$ cat src/rtl/p2s_pkg.sv
// Shared constants and types for the stereo parallel-to-serial transmitter.
package p2s_pkg;

   localparam int P2S_WIDTH = 40;
   localparam int P2S_CNT_W = $clog2(P2S_WIDTH);

   typedef enum logic {
      IDLE  = 1'b0,
      SHIFT = 1'b1
   } p2s_state_e;

   function automatic int cnt_width(input int w);
      return (w > 1) ? $clog2(w) : 1;
   endfunction

endpackage

$ cat src/rtl/p2s_shift.sv
// Single-channel load/shift register; shifts left with zero fill and exposes the MSB.
module p2s_shift
   import p2s_pkg::*;
#(
   parameter int WIDTH = P2S_WIDTH
) (
   input  logic             i_clk,
   input  logic             i_clr_n,
   input  logic             i_load,
   input  logic             i_shift,
   input  logic [WIDTH-1:0] i_data,
   output logic             o_msb
);

   logic [WIDTH-1:0] r_sh;

   // Load has priority over shift; both are mutually exclusive from the FSM anyway.
   always_ff @(posedge i_clk) begin
      if (!i_clr_n) begin
         r_sh <= {WIDTH{1'b0}};
      end else if (i_load) begin
         r_sh <= i_data;
      end else if (i_shift) begin
         r_sh <= {r_sh[WIDTH-2:0], 1'b0};
      end else begin
         r_sh <= r_sh;
      end
   end

   assign o_msb = r_sh[WIDTH-1];

endmodule

$ cat src/rtl/p2s_tx.sv
// Stereo parallel-to-serial transmitter with a one-pair holding buffer for
// back-to-back frames; FSM, bit counter and handshake live here.
module p2s_tx
   import p2s_pkg::*;
#(
   parameter int WIDTH = P2S_WIDTH
) (
   input  logic             SCLK,
   input  logic             clear_n,
   input  logic             load,
   input  logic [WIDTH-1:0] ParallelL,
   input  logic [WIDTH-1:0] ParallelR,
   output logic             ready,
   output logic             OutputL,
   output logic             OutputR,
   output logic             OutReady,
   output logic             done
);

   localparam int CW = cnt_width(WIDTH);
   localparam logic [CW-1:0] CNT_TOP = CW'(WIDTH - 1);

   p2s_state_e       r_state;
   p2s_state_e       w_state_nxt;
   logic [CW-1:0]    r_cnt;
   logic [CW-1:0]    w_cnt_nxt;
   logic [WIDTH-1:0] r_buf_l;
   logic [WIDTH-1:0] r_buf_r;
   logic             r_buf_valid;
   logic             w_buf_valid_nxt;
   logic             w_buf_wr;
   logic             w_sh_load;
   logic             w_sh_shift;
   logic             w_sel_buf;
   logic             w_accept;
   logic             w_last;
   logic             w_msb_l;
   logic             w_msb_r;
   logic [WIDTH-1:0] w_ld_l;
   logic [WIDTH-1:0] w_ld_r;

   assign w_accept = load & ~r_buf_valid;
   assign w_last   = (r_cnt == {CW{1'b0}});
   assign w_ld_l   = w_sel_buf ? r_buf_l : ParallelL;
   assign w_ld_r   = w_sel_buf ? r_buf_r : ParallelR;

   // Next-state, counter and buffer control.
   always_comb begin
      w_state_nxt     = r_state;
      w_cnt_nxt       = r_cnt;
      w_buf_wr        = 1'b0;
      w_buf_valid_nxt = r_buf_valid;
      w_sh_load       = 1'b0;
      w_sh_shift      = 1'b0;
      w_sel_buf       = 1'b0;
      case (r_state)
         IDLE: begin
            w_buf_valid_nxt = 1'b0;
            if (w_accept) begin
               w_sh_load   = 1'b1;
               w_cnt_nxt   = CNT_TOP;
               w_state_nxt = SHIFT;
            end else begin
               w_state_nxt = IDLE;
            end
         end
         SHIFT: begin
            if (!w_last) begin
               w_sh_shift = 1'b1;
               w_cnt_nxt  = r_cnt - CW'(1);
               if (w_accept) begin
                  w_buf_wr        = 1'b1;
                  w_buf_valid_nxt = 1'b1;
               end else begin
                  w_buf_wr = 1'b0;
               end
            // Last bit: a buffered pair outranks a fresh one (ready is low then anyway).
            end else if (r_buf_valid) begin
               w_sh_load       = 1'b1;
               w_sel_buf       = 1'b1;
               w_buf_valid_nxt = 1'b0;
               w_cnt_nxt       = CNT_TOP;
            end else if (w_accept) begin
               w_sh_load = 1'b1;
               w_cnt_nxt = CNT_TOP;
            end else begin
               w_sh_shift  = 1'b1;
               w_state_nxt = IDLE;
            end
         end
         default: begin
            w_state_nxt     = IDLE;
            w_buf_valid_nxt = 1'b0;
         end
      endcase
   end

   // State, counter and holding buffer registers.
   always_ff @(posedge SCLK) begin
      if (!clear_n) begin
         r_state     <= IDLE;
         r_cnt       <= {CW{1'b0}};
         r_buf_valid <= 1'b0;
         r_buf_l     <= {WIDTH{1'b0}};
         r_buf_r     <= {WIDTH{1'b0}};
      end else begin
         r_state     <= w_state_nxt;
         r_cnt       <= w_cnt_nxt;
         r_buf_valid <= w_buf_valid_nxt;
         if (w_buf_wr) begin
            r_buf_l <= ParallelL;
            r_buf_r <= ParallelR;
         end else begin
            r_buf_l <= r_buf_l;
            r_buf_r <= r_buf_r;
         end
      end
   end

   p2s_shift #(.WIDTH(WIDTH)) u_shift_l (
      .i_clk   (SCLK),
      .i_clr_n (clear_n),
      .i_load  (w_sh_load),
      .i_shift (w_sh_shift),
      .i_data  (w_ld_l),
      .o_msb   (w_msb_l)
   );

   p2s_shift #(.WIDTH(WIDTH)) u_shift_r (
      .i_clk   (SCLK),
      .i_clr_n (clear_n),
      .i_load  (w_sh_load),
      .i_shift (w_sh_shift),
      .i_data  (w_ld_r),
      .o_msb   (w_msb_r)
   );

   assign ready    = ~r_buf_valid;
   assign OutReady = (r_state == SHIFT);
   assign OutputL  = (r_state == SHIFT) & w_msb_l;
   assign OutputR  = (r_state == SHIFT) & w_msb_r;
   assign done     = (r_state == SHIFT) & w_last;

endmodule

$ cat config.mk
export PLATFORM = ihp-sg13g2
export DESIGN_NAME = p2s_tx
export DESIGN_NICKNAME = d
export VERILOG_FILES = /design/src/rtl/p2s_pkg.sv /design/src/rtl/p2s_shift.sv /design/src/rtl/p2s_tx.sv
export SDC_FILE = /design/constraint.sdc
export NUM_CORES = 1
export LEC_CHECK = 0
export ABC_AREA = 1
export BUFFER_PORTS_ARGS = -buffer_cell sg13g2_buf_4
export CORE_UTILIZATION = 35
export CTS_CLUSTER_SIZE = 4
export DETAILED_ROUTE_END_ITERATION = 16
export PLACE_DENSITY = 0.55
export SYNTH_ARGS = -nofsm -noshare
export SYNTH_HDL_FRONTEND = slang
export SYNTH_SLANG_ARGS = --single-unit
$ cat constraint.sdc
create_clock -name SCLK -period 1.45 [get_ports SCLK]
set_input_delay 0.2175 -clock SCLK [delete_from_list [all_inputs] [get_ports SCLK]]
set_output_delay 0.2175 -clock SCLK [all_outputs]
set_load 0.1 [all_outputs]
==> results of run 1 <==
[flip-flops by register name, indices dropped and copies added (netlist names)]
name / count
OutReady: 1
u_shift_r.r_sh: 40
u_shift_l.r_sh: 40
r_buf_valid: 1
r_cnt: 6
r_buf_l: 40
r_buf_r: 40
[metal layers]
metal / global-route usage, % / vias up
Metal5: 0 / -
Metal3: 12.0 / 107
Metal2: 17.6 / 3622
Metal1: - / 4481
Metal4: 0.210 / 2
[metrics by stage]
stage                     cells  TNS (ps)  worst slack (ps)
after global placement     1381         0              35.9
after CTS                  1452         0              2.97
after floorplan            1215         0              25.8
after detailed placement   1381     -6.15             -6.15
after global routing       1470     -7190              -152
final                      1470     -50.2             -15.4
[where the power goes]
group / switching (mW) / internal [mW]
Sequential: 0.122 / 6.87
Clock: 1.54 / 3.29
Combinational: 1.08 / 0.892
[layout make-up]
cell class | count | area [µm²] | share of cell area (%)
multi-input cells | 679 | 6370 | 28.6
repair buffers | 306 | 4370 | 19.6
tie cells | 168 | 1220 | 5.48
clock inverters | 8 | 43.5 | 0.196
flip-flops and latches | 168 | 8230 | 37.0
inverters | 92 | 504 | 2.27
clock buffers | 49 | 1500 | 6.76
[worst register-to-register path: stages (launching register included)]
cell      delay, ps
dfrbpq_2        190
nor2_2           70
nand3_1         120
nor3_2          210
nor2_2          120
nor2_2          130
buf_2           110
buf_8            90
buf_1           100
nand3_1         100
a21oi_1          90
[cell usage in the layout (no fill, tap or decap), drive strengths merged]
master / Yosys / final
a21oi: 247 / 247
nand2: 12 / 12
inv: 92 / 100
tiehi: 1 / 168
nand2b: 81 / 81
nor3: 1 / 1
nand4: 80 / 80
nor2: 9 / 9
buf: 108 / 355
a221oi: 1 / 1
nand3: 82 / 82
dfrbpq: 168 / 168
nor4: 1 / 1
xnor2: 1 / 1
o21ai: 164 / 164
[cells by family after synthesis]
family                 Yosys count
buffers and inverters          200
AND/OR/NAND/NOR                266
AO/OA/AOI/OAI                  412
XOR/XNOR                         1
flip-flops                     168
other                            1
[cell usage after synthesis (4+ instances only)]
master | count | area share [%]
buf_1 | 53 | 2.4
nor2_2 | 4 | 0.27
nand4_1 | 80 | 5.4
a21oi_1 | 247 | 14
buf_8 | 4 | 0.59
buf_2 | 31 | 1.7
o21ai_1 | 164 | 9.2
dfrbpq_1 | 168 | 51
buf_4 | 20 | 1.8
nand2_1 | 12 | 0.54
nor2_1 | 5 | 0.23
inv_1 | 92 | 3.1
nand2b_1 | 80 | 4.5
nand3_1 | 82 | 4.6
[path summary, 6_finish.rpt]
path	start	endpoint	slack (ps)	cells past startpoint
worst max-delay path	r_cnt[0]	u_shift_r.r_sh[4]	-20	10
worst min-delay path	ParallelL[32]	r_buf_l[32]	50	3
worst max register to register	r_cnt[0]	u_shift_r.r_sh[4]	-20	10
worst min register to register	r_buf_l[39]	r_buf_l[39]	290	2
[what timing repair did]
action	4_1_cts	5_1_grt
setup buffers	14	22
resized for setup	7	168
endpoints found under the setup margin	5	150
endpoints found under the hold margin	0	0
pin swaps	2	34
==> metrics, run 1 <==
CTS root buf buf_8; DR WL Metal3 15.1 mm; Metal4 routed WL about 670 µm; setup repair after global routing missed its margin true; Pleak 1600 nW; starting utilization of the core area between 30 and 40%; Clock Skew around 6.2 ps; largest family of logic cells by synthesized area compound AO/OA/AOI/OAI gates; CTS Buf Count around 50; DR pass1 iterations 4; Yosys warnings 1; first-pass GRT wire length 54.3 mm; H-tree levels 5; startpoint types flop; pins over their fanout limit 1; max incr delay on CP roughly 210 ps; Post-CTS Hold Buffers 0; final setup vio count 5; Finished Cell Area 0.0222 mm²; Final ANT Viol Nets 0; clk buf depth 3; Compound-Gate Fraction of Synth Area approximately a quarter; Top FF cell, synth dfrbpq_1; area grow syn2layout 38.2%; Via density 5.59; Routed Metal2 length 18.5 mm; Final #Nets 1547; Core Rows 56; Max Clock Freq 682 MHz; worst hold path type primary input to flop; die width 249 µm; I/O Pins 88; period utilization 101%; crit path kind flop to flop; Mapped Area 0.0161 mm²; drt wl/cell 23.4 µm; vias in the first global route approximately 8500; crit end category flop; CP required 1690 ps; Core Area 0.0453 mm²; dpl hpwl between 20 and 30 mm; Yosys cell types 20; largest net degree at the start of global routing 17; Fin. Hold Viols 0; Top cell by count, worst path nor2_2; synthesized-area fraction occupied by and/or/nand/nor cells 15.8%; slowest CP cell nor3_2; outcome complete, but fails checks; average size of a mapped cell 15.4 µm²; worst hold slack 53.3 ps; Syn Inst Count between 1000 and 1500; fin. max-slew vios 0; number of fill cells in the layout roughly 2600; final worst slack -15.4 ps; Cell Chain, Critical Path nor2_2 -> nand3_1 -> nor3_2 -> nor2_2 -> nor2_2 -> buf_2 -> buf_8 -> buf_1 -> nand3_1 -> a21oi_1; CP delay by family, top simple AND/OR/NAND/NOR gates; worst path buffer plus inverter count 3; Placed Area 0.0192 mm²; # DRC 0; initial antenna violation count 0; critical path fanouts, max 8; Ant. Diodes 0; max_slew headroom 92.1%; via count between 8000 and 9000; port bufs 87; WP data arrival roughly 1700 ps; Seq cells post-synth 168; placer congestion estimate around 0.48; XOR/XNOR Fraction of Synth Area 0.0902%; Max Cap Viol 0; sequential share of the synthesized area between 50% and 60%; Max IR drop VDD 16000 µV; post-synthesis mux area share 0%; final WL 34.4 mm; share of cells above drive strength 1 18.5%; final core area utilization 49.1%; GRT overflow 0; number of clock sinks roughly 170; post-layout min period 1470 ps; clock slew at reported path FFs ~30 ps; failing checks fanout limit, setup timing; CTS tree done; Tot Pwr about 14 mW; DRT iter0 DRCs ~460; clock latency at the later pin of the worst-skew pair between 300 and 400 ps; full die area between 0.06 and 0.07 mm²; pwr dens 620 mW/mm²; well tap count 0; die extent in y 249 µm; slew at the pin with the worst max-slew slack 199 ps; Overall Global Routing Usage 7.30%
Note: power is estimated with default switching activity, not from simulation.
==> inputs of run 2 (changes only) <==
Settings changed: CORE_MARGIN set to 22.
==> run 2 against run 1 <==
  * The flow still finishes with violations (fanout limit, setup timing)
  * Worst hold slack got worse by 8.7 ps
  * Die area increased by 7.3%
  * Maximum frequency decreased by 9.8%
  * Critical path depth increased by 8
  * First-iteration DRC count decreased by 23%
  * Core utilization decreased by 1.3 points
  * Power about the same
  * Sequential share of layout area increased by 1.0 points
  * Final cell count increased by 0.54%
  * Sequential cell count unchanged
  * Largest power group unchanged
==> metrics, run 2 (synthesized netlist as in run 1, its figures left out) <==
Via density 5.59 (about the same); startpoint types flop; pwr dens 636 mW/mm² (+2.6%); outcome complete, but fails checks; initial antenna violation count 0 (unchanged); Reg2Reg Setup Slack -170 ps (-160 ps); hold path cells 3 (unchanged); Fin. Hold Viols 0 (unchanged); worst hold path type primary input to flop; commonest non-fill, non-tap cell in the layout a21oi_1; placer congestion estimate 0.488 (+1.1%); Post-Layout Cell Count 1478 (+0.54%); Ant. Diodes 0 (unchanged); H-tree levels 5 (unchanged); Core Rows 56 (unchanged); share of cells above drive strength 1 18.3% (-0.17 points); port bufs 87 (unchanged); CTS root buf buf_8; Max Cap Viol 0 (unchanged); clk buf depth 3 (unchanged); DR pass1 iterations 4 (unchanged); vias in the first global route 8710 (+2.4%); slew at the pin with the worst max-slew slack 206 ps (+7.51 ps); pre-CTS setup slack -19.4 ps (-13.2 ps); Core Area 0.0453 mm² (unchanged); # DRC 0 (unchanged); Overall Global Routing Usage 6.98% (-0.32 points); Worst setup startpoint r_cnt[1]; largest net degree at the start of global routing 17 (unchanged); GRT overflow 0 (unchanged); fin. max-slew vios 0 (unchanged); final worst slack -174 ps (-158 ps); pins over their fanout limit 1 (unchanged); Worst R2R Path Depth 18 (+8); via count 8260 (+0.58%); number of clock sinks 168 (unchanged); Tot Pwr 13.8 mW (about the same); critical path fanouts, max 3 (-5); clock slew at reported path FFs 30 ps (about the same); starting utilization of the core area 35.5% (unchanged); final setup vio count 6 (+1); CTS Buf Count 49 (unchanged); worst hold slack 44.6 ps (-8.66 ps); Metal4 routed WL 719 µm (+8.1%); setup repair after global routing missed its margin true; DR WL Metal3 15.7 mm (+3.4%); final WL 34.8 mm (+1.3%); die width 258 µm (+3.6%); WP data arrival 1870 ps (+160 ps); period utilization 112% (+11 points); Final #Nets 1555 (+0.52%); well tap count 0 (unchanged); Routed Metal2 length 18.4 mm (-0.66%); reg2reg start r_cnt[1]; crit end category flop; first-pass GRT wire length 55.0 mm (+1.2%); clock latency at the later pin of the worst-skew pair 380 ps (about the same); CP required 1700 ps (about the same); failing checks fanout limit, setup timing; drt wl/cell 23.5 µm (+0.73%); die extent in y 258 µm (+3.6%); most frequent cells in the layout a21oi_1 (229), tiehi (168), dfrbpq_1 (165); crit path capture r_cnt[1]; post-layout min period 1620 ps (+158 ps); reg2reg end r_cnt[1]; area grow syn2layout 34.6%; Final ANT Viol Nets 0 (unchanged); DRT iter0 DRCs 356 (-23%); Max Clock Freq 616 MHz (-9.8%); Max IR drop VDD 49000 µV (+210%); crit path kind flop to flop; Post-CTS Hold Buffers 0 (unchanged); Clock Skew 7.74 ps (+1.51 ps); CTS tree done; dpl hpwl 26.1 mm (+1.0%); I/O Pins 88 (unchanged); Pleak 1610 nW (+0.45%); full die area 0.0668 mm² (+7.3%); Placed Cells 1379 (-0.14%); max_slew headroom 91.8% (-0.30 points)
## run 2: changes by cell type in the layout (fill, tap and decap cells not counted)
cell	previous run	this run
buf_2	38	40
nand2_1	10	9
dfrbpq_1	166	165
inv_1	98	97
buf_8	78	64
buf_16	32	17
nand2_2	2	3
dfrbpq_2	2	3
buf_1	106	128
a21oi_1	239	229
buf_4	101	114
inv_2	2	3
a21oi_2	8	18
## run 2: repair_timing
| action | CTS | global route |
|---|---|---|
| endpoints found under the setup margin | 39 | 139 |
| cloned | 0 | 0 |
| pin swaps | 8 | 21 |
| gates resized for setup | 27 | 88 |
| setup buffers | 23 | 25 |
## run 2: final cells by class
cell class	count	area [µm²]
clock buffer	49	1500
multi-input combinational	679	6430
fill	2731	23700
clock inverter	8	43.5
sequential	168	8240
timing repair buffer	314	3720
inverter	92	506
tie	168	1220
## run 2: critical path, stage by stage (launching register included)
cell and delay [ps]:
dfrbpq_2 190, nor2_2 80, nand3_1 110, buf_2 120
nor2_2 50, buf_1 80, nand2b_2 50, buf_2 90
buf_1 70, buf_1 70, buf_1 70, buf_1 70
buf_1 60, buf_1 70, buf_1 70, buf_1 60
buf_2 80, o21ai_1 40, a21oi_1 80
## run 2: per-stage QoR
step / util (%) / setup TNS, ps / cell area (µm²)
after global routing: 47.8 / -8140 / 21700
after detailed placement: 42.4 / -74.3 / 19200
final: 47.8 / -455 / 21700
after floorplan: - / 0 / 17300
after global placement: 42.4 / 0 / 19200
after CTS: 46.4 / -72.5 / 21000
## run 2: report_power, final
group	internal (mW)	total, mW	switching, mW
logic	0.836	1.92	1.08
clock network	3.29	4.86	1.57
registers	6.87	7.00	0.128
total	11.0	13.8	2.78
## run 2: worst min path at each step
stage                        from          end  slack [ps]
CTS                 ParallelL[26]  r_buf_l[26]          20
global route        ParallelL[27]  r_buf_l[27]          10
floorplan             r_buf_l[39]  r_buf_l[39]         270
global placement       r_buf_r[0]   r_buf_r[0]         280
finish              ParallelR[33]  r_buf_r[33]          40
detailed placement    r_buf_l[21]  r_buf_l[21]         290
## run 2: metal layers
layer   track usage (%)  part of all wire, %
Metal2             17.2                   53
Metal3             11.3                   45
Metal4           0.0528                  2.1
Metal5                0                    0
==> inputs of run 3 (changes only) <==
Settings changed: CORE_MARGIN 22 to 30.
==> run 3 against run 2 <==
  * Design area is 0.54% higher
  * Routed wire length is 2.7% higher
  * Clock skew is 3.6 ps lower
  * Power hardly changed
  * Worst hold slack better by 1.6 ps
  * Highest routed layer is now Metal5
  * Register-to-register slack better by 220 ps
  * Worst setup slack better by 220 ps
  * The run ends with fanout limit unresolved
  * Largest cell class unchanged
  * Global-route usage is 0.82 points lower
  * Clock power hardly changed
  * Non-clock buffer count is 22 lower
  * Maximum frequency is 16% higher
  * Sequential share of layout area is 0.19 points lower
==> metrics, run 3 (synthesized netlist as in run 1, its figures left out) <==
outcome complete, but fails checks; failing checks fanout limit; CP required 1700 ps (about the same); port bufs 87 (unchanged); slowest CP cell dfrbpq_2; WP data arrival 1650 ps (-220 ps); Final ANT Viol Nets 0 (unchanged); final WL 35.7 mm (+2.7%); # DRC 0 (unchanged); Pleak 1590 nW (-0.86%); via count 8200 (-0.73%); Max IR drop VDD 12800 µV (-74%); H-tree levels 5 (unchanged); pins over their fanout limit 1 (unchanged); Via density 5.63 (+0.77%); starting utilization of the core area 35.5% (unchanged); Max Cap Viol 0 (unchanged); clock latency at the later pin of the worst-skew pair 370 ps (about the same); crit path kind flop to flop; Core Area 0.0453 mm² (unchanged); Cell Chain, Critical Path nor2_2 -> nand3_1 -> buf_1 -> nor3_2 -> nor2_2 -> nor2_2 -> buf_8 -> buf_16 -> buf_16 -> nand3_1 -> a21oi_2; clk buf depth 3 (unchanged); Core Rows 56 (unchanged); dpl hpwl 26.9 mm (+3.1%); final setup vio count 0 (-6); uppermost layer routed Metal5; area grow syn2layout 35.3%; share of cells above drive strength 1 17.9% (-0.48 points); worst path buffer plus inverter count 4 (-8); Overall Global Routing Usage 6.17% (-0.82 points); vias in the first global route 8666 (-0.51%); initial antenna violation count 0 (unchanged); worst hold path type primary input to flop; Final #Nets 1533 (-1.4%); Fin. Hold Viols 0 (unchanged); Routed Metal2 length 18.9 mm (+2.6%); period utilization 96.9% (-15 points); GRT overflow 0 (unchanged); well tap count 0 (unchanged); DRT iter0 DRCs 298 (-16%); final core area utilization 48.1% (+0.26 points); most frequent cells in the layout a21oi_1 (246), tiehi (168), o21ai_1 (164), dfrbpq_1 (164), buf_4 (111); die width 274 µm (+6.2%); commonest non-fill, non-tap cell in the layout a21oi_1; placer congestion estimate 0.496 (+1.8%); post-layout min period 1400 ps (-219 ps); critical path fanouts, max 8 (+5); final worst slack 45.4 ps (+219 ps); DR WL Metal3 16.1 mm (+2.6%); max_slew headroom 92.1% (+0.34 points); Ant. Diodes 0 (unchanged); CTS Buf Count 49 (unchanged); setup repair after global routing missed its margin true; largest net degree at the start of global routing 17 (unchanged); drt wl/cell 24.5 µm (+4.2%); number of fill cells in the layout 2781 (+1.8%); first-pass GRT wire length 55.7 mm (+1.3%); Top cell by count, worst path nor2_2; pwr dens 633 mW/mm² (-0.56%); CP delay by family, top simple AND/OR/NAND/NOR gates; die extent in y 274 µm (+6.2%); fin. max-slew vios 0 (unchanged); number of clock sinks 168 (unchanged); DR pass1 iterations 4 (unchanged); clock slew at reported path FFs 30 ps (about the same); CTS tree done; startpoint types flop; I/O Pins 88 (unchanged); max incr delay on CP 190 ps (about the same); Metal4 routed WL 720 µm (+0.14%); slew at the pin with the worst max-slew slack 198 ps (-8.52 ps); pre-CTS setup slack -31.0 ps (-11.6 ps); full die area 0.0753 mm² (+13%); Clock Skew 4.14 ps (-3.60 ps); CTS root buf buf_8; Max Clock Freq 712 MHz (+16%); setup_tns 0 ps (+455 ps); crit end category flop
run 3: worst paths after layout:
check,slack (ps),end,from,cells past startpoint
worst max-delay path,50,u_shift_r.r_sh[23],r_cnt[1],11
worst min-delay path,50,r_buf_r[5],ParallelR[5],3
worst max register to register,50,u_shift_r.r_sh[23],r_cnt[1],11
worst min register to register,290,r_buf_r[34],r_buf_r[34],2
run 3: final cells by class:
cell class | instances | area (µm²) | area share, %
Clock inverter | 8 | 43.5 | 0.200
Tie cell | 168 | 1220 | 5.60
Sequential cell | 168 | 8240 | 37.8
Inverter | 92 | 506 | 2.32
Multi-Input combinational cell | 679 | 6330 | 29.1
Timing Repair Buffer | 292 | 3940 | 18.1
Clock buffer | 49 | 1500 | 6.91
run 3: what timing repair did:
action / 4_1_cts / 5_1_grt
setup buffers: 2 / 21
pin swaps: 0 / 65
resized for setup: 15 / 132
setup endpoints to repair: 38 / 146
hold buffers: 0 / 0
run 3: power breakdown:
| part | switching [mW] | internal (mW) |
|---|---|---|
| logic | 1.07 | 0.875 |
| clock network | 1.55 | 3.29 |
| registers | 0.119 | 6.87 |
run 3: per-stage QoR:
step	hold slack [ps]	total power [mW]	cell area, µm²	std cells
final	46.2	13.8	21800	1456
after global routing	10.3	14.3	21800	1456
after CTS	17.9	13.5	20800	1437
after detailed placement	283	8.66	19200	1378
after global placement	281	8.64	19200	1378
after floorplan	270	8.05	17300	1215
run 3: worst min-delay path: stages:
cell     delay [ps]
buf_4            60
o21ai_1          80
a21oi_1          30
run 3: routing by layer:
metal	global-route usage, %	vias up
Metal2	14.8	3623
Metal1	-	4453
Metal4	0	4
Metal3	10.3	120
Metal5	0	-
